[src/rtl/pri_dec_3x8_hold.sv]
// ---------------------------------------------------------------------------
// pri_dec_3x8_hold
//
// Purpose:
//   Receiving end of the 8x3 priority-encoded request path. Accepts a 3-bit
//   line index D with a valid/ready handshake and drives the matching one-hot
//   line on Y. The line is held for HOLD_CYCLES cycles. Y and ready then stay
//   low for GAP_CYCLES cycles before the next index can be accepted.
//   Y and busy are registered. ready is combinational from state, E and rst.
//
// Parameters:
//   HOLD_CYCLES : cycles each one-hot output stays asserted (1..255)
//   GAP_CYCLES  : all-zero cycles after a hold, ready low (0..255)
//
// Ports:
//   clk      in   1  clock, rising edge
//   rst      in   1  synchronous active-high reset
//   E        in   1  enable; 0 blocks acceptance and aborts an active hold
//   D        in   3  encoded line index
//   valid    in   1  D is valid this cycle
//   ready    out  1  block can accept D this cycle
//   Y        out  8  registered one-hot output, zero when idle
//   busy     out  1  high while in HOLD or GAP
//   hist_clr in   1  (PRI_DEC_HIST_EN only) clear the sticky history
//   hist     out  8  (PRI_DEC_HIST_EN only) sticky OR of all accepted lines
//
// Build option:
//   Define PRI_DEC_HIST_EN to add the hist_clr/hist ports and the
//   sticky history register.
// ---------------------------------------------------------------------------
module pri_dec_3x8_hold #(
    parameter int HOLD_CYCLES = 4,
    parameter int GAP_CYCLES  = 1
) (
    input  logic       clk,
    input  logic       rst,
    input  logic       E,
    input  logic [2:0] D,
    input  logic       valid,
    output logic       ready,
    output logic [7:0] Y,
    output logic       busy
`ifdef PRI_DEC_HIST_EN
    ,
    input  logic       hist_clr,
    output logic [7:0] hist
`endif
);

    // Out-of-range parameters are rejected at elaboration time.
    if ((HOLD_CYCLES < 1) || (HOLD_CYCLES > 255)) begin : g_bad_hold
        $error("pri_dec_3x8_hold: HOLD_CYCLES must be in 1..255");
    end
    if ((GAP_CYCLES < 0) || (GAP_CYCLES > 255)) begin : g_bad_gap
        $error("pri_dec_3x8_hold: GAP_CYCLES must be in 0..255");
    end

    localparam logic [7:0] HOLD_LOAD = 8'(HOLD_CYCLES - 1);
    localparam logic [7:0] GAP_LOAD  = (GAP_CYCLES > 0) ? 8'(GAP_CYCLES - 1) : 8'd0;
    localparam logic       HAS_GAP   = (GAP_CYCLES > 0) ? 1'b1 : 1'b0;

    typedef enum logic [1:0] {
        ST_IDLE = 2'd0,
        ST_HOLD = 2'd1,
        ST_GAP  = 2'd2
    } state_t;

    state_t     state_q, state_d;
    logic [7:0] cnt_q,   cnt_d;
    logic [7:0] y_q,     y_d;
    logic       busy_q,  busy_d;
    logic       ready_s;
    logic       xfer_s;

    assign ready_s = (state_q == ST_IDLE) & E & ~rst;
    assign xfer_s  = valid & ready_s;

    // Next-state, counter and registered-output computation.
    always_comb begin
        state_d = state_q;
        cnt_d   = cnt_q;
        y_d     = y_q;
        busy_d  = busy_q;
        case (state_q)
            ST_IDLE: begin
                if (xfer_s) begin
                    y_d     = 8'b0000_0001 << D;
                    cnt_d   = HOLD_LOAD;
                    state_d = ST_HOLD;
                    busy_d  = 1'b1;
                end else begin
                    y_d    = 8'h00;
                    busy_d = 1'b0;
                end
            end
            ST_HOLD: begin
                if (!E) begin
                    // Abort: drop the line and return straight to idle, no gap.
                    y_d     = 8'h00;
                    cnt_d   = 8'd0;
                    state_d = ST_IDLE;
                    busy_d  = 1'b0;
                end else if (cnt_q == 8'd0) begin
                    y_d = 8'h00;
                    if (HAS_GAP) begin
                        cnt_d   = GAP_LOAD;
                        state_d = ST_GAP;
                        busy_d  = 1'b1;
                    end else begin
                        state_d = ST_IDLE;
                        busy_d  = 1'b0;
                    end
                end else begin
                    cnt_d = cnt_q - 8'd1;
                end
            end
            ST_GAP: begin
                // E is deliberately ignored here; the gap always runs out.
                if (cnt_q == 8'd0) begin
                    state_d = ST_IDLE;
                    busy_d  = 1'b0;
                end else begin
                    cnt_d = cnt_q - 8'd1;
                end
            end
            default: begin
                state_d = ST_IDLE;
                cnt_d   = 8'd0;
                y_d     = 8'h00;
                busy_d  = 1'b0;
            end
        endcase
    end

    // State, counter and output registers with synchronous reset.
    always_ff @(posedge clk) begin
        if (rst) begin
            state_q <= ST_IDLE;
            cnt_q   <= 8'd0;
            y_q     <= 8'h00;
            busy_q  <= 1'b0;
        end else begin
            state_q <= state_d;
            cnt_q   <= cnt_d;
            y_q     <= y_d;
            busy_q  <= busy_d;
        end
    end

    assign ready = ready_s;
    assign Y     = y_q;
    assign busy  = busy_q;

`ifdef PRI_DEC_HIST_EN
    logic [7:0] hist_q, hist_d;

    // Sticky history: clear takes effect first, then the new line is ORed in.
    always_comb begin
        hist_d = hist_q;
        if (hist_clr) begin
            hist_d = 8'h00;
        end else begin
            hist_d = hist_q;
        end
        if (xfer_s) begin
            hist_d = hist_d | (8'b0000_0001 << D);
        end else begin
            hist_d = hist_d;
        end
    end

    // History register with synchronous reset.
    always_ff @(posedge clk) begin
        if (rst) begin
            hist_q <= 8'h00;
        end else begin
            hist_q <= hist_d;
        end
    end

    assign hist = hist_q;
`endif

endmodule
[config.mk]
export PLATFORM = asap7
export DESIGN_NAME = pri_dec_3x8_hold
export DESIGN_NICKNAME = d
export VERILOG_FILES = /design/src/rtl/pri_dec_3x8_hold.sv
export SDC_FILE = /design/constraint.sdc
export NUM_CORES = 1
export LEC_CHECK = 0
export BUFFER_PORTS_ARGS = -buffer_cell BUFx4_ASAP7_75t_R
export CAP_MARGIN = 20
export CORE_ASPECT_RATIO = 1.75
export CORE_MARGIN = 1.2
export CORE_UTILIZATION = 45
export CORNER = BC
export CTS_CLUSTER_SIZE = 25
export DETAILED_ROUTE_END_ITERATION = 12
export GPL_ROUTABILITY_DRIVEN = 0
export PLACE_DENSITY = 0.67
export SLEW_MARGIN = 10
export SYNTH_ARGS = -nofsm -noshare
export SYNTH_HDL_FRONTEND = slang
export SYNTH_SLANG_ARGS = --single-unit
[constraint.sdc]
# times in ps, capacitances in fF
create_clock -name clk -period 240 [get_ports clk]
set_input_delay 24 -clock clk [delete_from_list [all_inputs] [get_ports clk]]
set_output_delay 24 -clock clk [all_outputs]
set_load 5 [all_outputs]
==> results of run 1 <==
-- through the flow --
stage               util [%]  hold slack [ps]  power, W
floorplan                  -             31.0  0.000170
global placement        55.1             36.5  0.000178
detailed placement      55.1             37.5  0.000178
CTS                     56.0             11.2  0.000234
global route            56.0             10.1  0.000240
finish                  56.0             11.6  0.000233
-- synthesized netlist by cell type, types with 2 or more instances --
master    number  area (um2)
AND2x2         2       0.175
AND3x1         4       0.350
AO21x1         7       0.612
AO32x1         2       0.233
AOI211x1       4       0.700
AOI21x1        6       0.700
BUFx2          2       0.146
BUFx6f         3       0.437
DFFHQNx1      19        5.54
INVx1         20       0.875
NAND2x1        9       0.787
NOR2x1         7       0.612
OA211x2        5       0.583
OA21x2        10        1.02
OR2x4          4       0.467
OR3x1          4       0.350
OR4x1          4       0.408
-- area by class of cell --
class,instances,area [um2]
multi-input cells,76,8.25
repair buffers,16,1.63
well taps,56,1.63
flip-flops and latches,19,5.54
fillers,195,14.4
inverters,21,0.933
clock buffers,4,0.292
-- worst max-delay path by stage --
stage | start | end
after detailed placement | cnt_q[2] | cnt_q[2]
after global placement | cnt_q[2] | cnt_q[2]
final | cnt_q[2] | cnt_q[5]
after floorplan | state_q[1] | cnt_q[5]
after CTS | cnt_q[2] | cnt_q[5]
after global routing | cnt_q[2] | cnt_q[5]
-- kinds of logic after synthesis --
logic type	after synthesis	share of synthesized area [%]
and+or+nand+nor	39	25.5
buffers and inverters	26	9.90
AOI/OAI and AO/OA	37	28.4
DFF	19	36.2
-- power by group through the flow --
stage,clock (W),combinational [W],sequential [W]
floorplan,0,0.0000413,0.000129
CTS,0.0000605,0.0000474,0.000126
detailed placement,0,0.0000472,0.000131
global placement,0,0.0000469,0.000131
global route,0.0000642,0.0000496,0.000126
finish,0.0000596,0.0000475,0.000126
-- per-layer routing --
layer	GRT usage, %	vias to the layer above
M5	1.60	0
M2	9.25	573
M4	1.80	11
M7	0	-
M6	0	0
M1	-	440
M3	13.0	38
-- state kept, by name, summed over array words and instances (netlist names) --
name,flops
Y,8
busy,1
cnt_q,8
state_q,2
==> impl_metrics.tcl, run 1 <==
set metrics [dict create \
    status "complete, no violations" \
    grt_max_degree 18 \
    fin_crit_sh_pct 80.5 \
    fin_nets 144 \
    hold_violations 0 \
    path_buf_inv 0 \
    cp_data_required_time_ps 261 \
    seq_area_frac_synth_pct 36.2 \
    synthArstFlopShare_pct 0 \
    io_pins 17 \
    wl_m4_um 17 \
    drtAntennaViolNets 0 \
    antenna_cells 0 \
    post-cts-setup-buffer-count 0 \
    rr_endpoint "cnt_q[5]" \
    crit_type "flip-flop to flip-flop" \
    cts-resized-gates 0 \
    skew_ps 2.35 \
    synthCells 121 \
    p_leak_nw 11.3 \
    syn_area_um2 15.3 \
    slowest_delay_ps 54 \
    row_count 28 \
    p_int_w 0.000166 \
    vias 1062 \
    setup_violations 0 \
    cp.depth 5 \
    dr.first_iter.drc_count 8 \
    root_buffer "BUFx2" \
    power.density_mw_per_mm2 12700 \
    syn_area_per_cell_um2 0.127 \
    reg2reg_setup_slack_ps 47 \
    tritoncts "done" \
    cp_slowest_cell "DFFHQNx1" \
    end_kind "flip-flop" \
    hold_buffers 0 \
    drc 0 \
    period_minus_slack_ps 193 \
    timing.fmax_mhz 5180 \
    finalWorstSetupSlack_ps 46.8 \
    top_layer_used "M5" \
    totalNegativeSetupSlack_ps 0 \
    die_h_um 10.1 \
    drt_wl_total_um 275 \
    switchingPower_w 0.0000671 \
    cts_max_path_buffers 2 \
    holdCritStartpoint "rst" \
    clock_latency_ps 33 \
    switching_share_pct 28.8 \
    first_global_vias 1093 \
    synth-main-ff-cell "DFFHQNx1" \
    p_seq_share_pct 54.0 \
    combinationalPowerShare_pct 20.4 \
    dpl.cell_count 188 \
    peakVddDrop_mv 3.66 \
    tightest_slew_ps 47.7 \
    post_drt_wl_per_cell_um 1.43 \
    synth_cell_type_count 26 \
    pre_cts_ws_ps 53.5 \
    dr_wl_m3_um 165 \
    hold_path.class "input port to flip-flop" \
    p_clk_share_pct 25.6 \
    syn_nets 128 \
    clkTransAtPathRegs_ps 24 \
    grt_pass1_wl_um 462 \
    final_cell_mix "INVx1 (20), DFFHQNx1 (19), BUFx4 (16)" \
    dp_hpwl_um 222 \
    grt_use_total_pct 5.41 \
    htree_levels 1 \
    hold_end "Y[4]" \
    start_util_pct 46.9 \
    wl_m2_um 85 \
    die_x_um 6.81 \
    viasPerCell 5.53 \
    dpl_cell_area_um2 18.0 \
    numCtsBuffers 3 \
    final_cells 192 \
    cp-start-kind "flip-flop" \
    drv_slew 0 \
    slew_headroom_pct 85.1 \
    r2r_cells 5 \
    finalInstanceArea_um2 18.3 \
    clock_sinks 19 \
    die_area_um2 68.9 \
    rsz0062_at_grt "no" \
    final_common_cell "INVx1" \
    crit_arrival_ps 214 \
    hold_depth 2 \
    synth_seq_cells 19 \
    crit_chain "AND5x2 > AND2x4 > OA21x2 > OA211x2 > AOI211x1" \
    path_delay_family "compound AO/OA/AOI/OAI gates" \
    port_buffers 16 \
    max_cap_violations 0 \
    area_growth_pct 19.4 \
    ys_warn_count 1 \
    gr-total-overflow 0 \
    worstReg2RegStart "cnt_q[2]" \
    coreArea_um2 32.7 \
    drive_above_1_share_pct 34.6 \
    critical_path.max_fanout 11 \
    dr.pass1.iters 2 \
]
Power figures use the tool's default switching activity.
==> run 2, diff against run 1 <==
Settings changed: PLACE_DENSITY 0.67 to 0.69.
Clock period 240 ps to 158 ps, I/O delays scaled along.
==> impl_metrics.tcl, run 2 (synthesis gave the netlist of run 1 again) <==
set metrics [dict create \
    grt_pass1_wl_um 515 \
    period_minus_slack_ps 165 \
    vias 1215 \
    end_kind "flip-flop" \
    violations "negative setup slack" \
    drt_wl_total_um 320 \
    die_h_um 10.1 \
    path_delay_family "compound AO/OA/AOI/OAI gates" \
    grt_use_total_pct 6.15 \
    final_common_cell "BUFx3" \
    start_util_pct 46.9 \
    post_drt_wl_per_cell_um 1.44 \
    cts_max_path_buffers 2 \
    die_x_um 6.81 \
    grt_max_degree 16 \
    first_global_vias 1197 \
    drtAntennaViolNets 0 \
    crit_type "flip-flop to flip-flop" \
    coreArea_um2 32.7 \
    cp_slowest_cell "DFFHQNx2" \
    tightest_slew_ps 44.9 \
    hold_path.class "input port to flip-flop" \
    fin_nets 174 \
    rsz0062_at_grt "yes" \
    antenna_cells 0 \
    root_buffer "BUFx2" \
    peakVddDrop_mv 5.38 \
    critical_path.max_fanout 6 \
    rr_endpoint "cnt_q[5]" \
    slew_headroom_pct 86.0 \
    drv_slew 0 \
    max_cap_violations 0 \
    slowest_delay_ps 50 \
    dr.first_iter.drc_count 21 \
    clock_latency_ps 35 \
    row_count 28 \
    io_pins 17 \
    area_growth_pct 39.3 \
    finalWorstSetupSlack_ps -7.20 \
    drc 0 \
    status "complete, but fails checks" \
    gr-total-overflow 0 \
    cp_data_required_time_ps 181 \
    path_buf_inv 1 \
    port_buffers 16 \
    dr.pass1.iters 3 \
    fin_crit_sh_pct 105 \
    power.density_mw_per_mm2 20000 \
    hold_violations 0 \
    timing.fmax_mhz 6050 \
    dp_hpwl_um 248 \
    cp-start-kind "flip-flop" \
    nFillCells 179 \
    timing.hold.ws_ps 4.60 \
    crit_chain "INVx2 > OR3x4 > OA21x2 > OA211x2 > AOI211x1" \
    r2r_cells 5 \
    startpoint "state_q[1]" \
    final_cell_mix "BUFx3 (28), INVx1 (20), DFFHQNx1 (18)" \
    tritoncts "done" \
    regArea_um2 5.55 \
    critical_path.endpoint "cnt_q[5]" \
    p_leak_nw 15.4 \
    die_area_um2 68.9 \
    viasPerCell 5.47 \
    drive_above_1_share_pct 48.8 \
    numCtsBuffers 3 \
    pre_cts_ws_ps -12.0 \
    crit_arrival_ps 188 \
    setup_violations 15 \
    reg2reg_setup_slack_ps -7 \
    skew_ps 2.74 \
    worstReg2RegStart "state_q[1]" \
    clock_sinks 19 \
    htree_levels 1 \
    clkTransAtPathRegs_ps 27 \
    cp.depth 5 \
    hold_buffers 0 \
    multiInputGateArea_um2 8.49 \
]
## run 2: cell type report
class	instances	area share, %
Clock buffer	4	2.12
Tap cell	56	7.66
Sequential cell	19	26.0
Inverter	21	4.37
Timing Repair Buffer	45	20.0
Multi-Input combinational cell	77	39.8
## run 2: worst min-delay path, stage by stage
cell and delay, ps:
BUFx4 17, OR3x1 13, AOI21x1 7
## run 2: worst min-delay path by stage
stage	startpoint	endpoint	slack, ps	depth (start not counted)
after detailed placement	cnt_q[7]	cnt_q[7]	37	1
final	D[0]	Y[4]	5	3
after global routing	D[0]	Y[6]	4	3
after global placement	cnt_q[7]	cnt_q[7]	37	1
after CTS	D[0]	Y[4]	5	3
after floorplan	D[1]	Y[4]	23	2
## run 2: power breakdown
part | leakage [nW] | switching [W] | internal [W] | total [W]
Combinational | 11.9 | 0.0000501 | 0.0000547 | 0.000105
Clock | 0.359 | 0.0000631 | 0.0000687 | 0.000132
Sequential | 3.17 | 0.00000317 | 0.000186 | 0.000189
## run 2: what timing repair did
action,in CTS,in global routing
gates resized for setup,2,4
gates cloned,1,0
setup buffers,3,2
endpoints found under the hold margin,0,0
setup endpoints to repair,14,17
pin swaps,13,12
## run 2: metal layers
metal	vias to the layer above	track usage, %	wire [um]
M7	-	0	0
M2	649	10.2	99
M5	0	2.46	12
M6	0	0	0
M1	502	-	-
M3	51	14.4	183
M4	13	2.32	23
## run 2: metrics by stage
| step | utilization, % | TNS, ps | total power, W | cell area (um2) | std cells |
|---|---|---|---|---|---|
| after floorplan | - | -182 | 0.000259 | 15.3 | 121 |
| after global placement | 61.6 | -80.9 | 0.000291 | 20.1 | 212 |
| after detailed placement | 61.6 | -99.1 | 0.000292 | 20.1 | 212 |
| after CTS | 64.4 | -47.6 | 0.000419 | 21.0 | 220 |
| after global routing | 65.3 | -136 | 0.000434 | 21.3 | 222 |
| final | 65.3 | -64.5 | 0.000426 | 21.3 | 222 |
==> run 3, diff against run 2 <==
Settings changed: CORE_MARGIN 1.2 to default, PLACE_DENSITY 0.69 to default, PLACE_DENSITY_LB_ADDON from default to 0.12.
==> impl_metrics.tcl, run 3 (synthesis gave the netlist of run 1 again) <==
set metrics [dict create \
    area_growth_pct 40.5 \
    violations "negative setup slack" \
    grt_util_m3_pct 17.0 \
    clock_sinks 19 \
    die_area_um2 62.3 \
    cts_max_path_buffers 2 \
    grt_use_total_pct 6.69 \
    switching_share_pct 26.6 \
    timing.hold.ws_ps 5.46 \
    max_cap_violations 0 \
    finalInstanceArea_um2 21.5 \
    hold_end "Y[4]" \
    timing.fmax_mhz 6050 \
    final_cell_mix "BUFx3 (29), INVx1 (20), DFFHQNx1 (17)" \
    rr_endpoint "cnt_q[2]" \
    antenna_cells 0 \
    io_pins 17 \
    r2r_cells 5 \
    cp-start-kind "flip-flop" \
    final_common_cell "BUFx3" \
    status "complete, but fails checks" \
    port_buffers 16 \
    busiest_layer "M3" \
    fin_nets 176 \
    viasPerCell 5.35 \
    peakVddDrop_mv 6.26 \
    p_int_w 0.000312 \
    htree_levels 1 \
    hold_depth 3 \
    die_h_um 9.72 \
    dr_wl_m3_um 191 \
    finalWorstSetupSlack_ps -7.40 \
    wl_m2_um 100 \
    hold_violations 0 \
    rsz0062_at_grt "yes" \
    vias 1198 \
    grt_max_degree 13 \
    fin_util_pct 65.0 \
    cp_data_required_time_ps 180 \
    die_x_um 6.41 \
    numCtsBuffers 3 \
    totalNegativeSetupSlack_ps -38.6 \
    crit_type "flip-flop to flip-flop" \
    dp_hpwl_um 247 \
    tightest_slew_ps 36.6 \
    fin_crit_sh_pct 105 \
    p_seq_share_pct 44.4 \
    crit_arrival_ps 188 \
    root_buffer "BUFx2" \
    start_util_pct 46.3 \
    gr-usage-m4_pct 1.88 \
    dr.first_iter.drc_count 31 \
    drive_above_1_share_pct 49.4 \
    startpoint "state_q[1]" \
    holdCritStartpoint "D[0]" \
    drc 0 \
    period_minus_slack_ps 165 \
    regArea_um2 5.57 \
    skew_ps 2.48 \
    hold_path.class "input port to flip-flop" \
    post_drt_wl_per_cell_um 1.40 \
    m2_usage_pct 10.7 \
    tritoncts "done" \
    combinationalPowerShare_pct 25.6 \
    end_kind "flip-flop" \
    dpl_cell_area_um2 20.0 \
    first_global_vias 1227 \
    pre_cts_ws_ps -16.2 \
    row_count 28 \
    clock_latency_ps 34 \
    nFillCells 210 \
    slew_headroom_pct 88.6 \
    switchingPower_w 0.000113 \
    p_leak_nw 15.6 \
    clkTransAtPathRegs_ps 25 \
    dr.pass1.iters 3 \
    coreArea_um2 33.1 \
    setup_violations 12 \
    critical_path.max_fanout 6 \
    p_clk_share_pct 29.9 \
    worstReg2RegStart "state_q[1]" \
    multiInputGateArea_um2 8.53 \
    gr-total-overflow 0 \
    drtAntennaViolNets 0 \
    power.density_mw_per_mm2 19800 \
    reg2reg_setup_slack_ps -7 \
    drt_wl_total_um 313 \
    wl_m4_um 13 \
    grt_pass1_wl_um 534 \
    drv_slew 0 \
]
-- run 3: critical path, stage by stage (launching register included) --
cell and delay [ps]:
DFFHQNx2 49, INVx2 7, OR3x4 36, OA21x2 24, OA211x2 25, AOI211x1 11
-- run 3: final cells by class --
class                   count  share of cell area (%)
multi-input cells          77                    39.7
flip-flops and latches     19                    25.9
repair buffers             47                    20.4
well taps                  56                    7.59
inverters                  21                    4.34
clock buffers               4                    2.10
-- run 3: what timing repair did --
action,CTS,global route
pin swaps,8,8
cloned,1,0
hold buffers,1,0
setup buffers,6,1
endpoints found under the setup margin,16,17
gates resized for setup,5,0
hold endpoints to repair,3,0
-- run 3: per-stage QoR --
stage / total power, W / std cells
CTS: 0.000425 / 223
detailed placement: 0.000294 / 211
finish: 0.000425 / 224
global route: 0.000438 / 224
floorplan: 0.000259 / 121
global placement: 0.000293 / 211
-- run 3: worst max-delay path by stage --
stage	to	slack (ps)
finish	cnt_q[2]	-7
global route	cnt_q[2]	-11
CTS	cnt_q[2]	-7
detailed placement	cnt_q[2]	-16
global placement	cnt_q[2]	-15
floorplan	cnt_q[5]	-18
-- run 3: power groups by stage --
stage          combinational [W]  clock (W)  sequential [W]
2_1_floorplan          0.0000627          0        0.000196
3_3_place_gp           0.0000965          0        0.000197
3_5_place_dp           0.0000971          0        0.000197
4_1_cts                 0.000107   0.000129        0.000189
5_1_grt                 0.000114   0.000135        0.000189
6_report                0.000109   0.000127        0.000189
-- run 3: per-layer routing --
metal  vias up  part of all wire, %
M5           0                  2.2
M4          14                  4.2
M7           -                    0
M1         506                    -
M6           0                    0
M2         643                   32
M3          35                   61
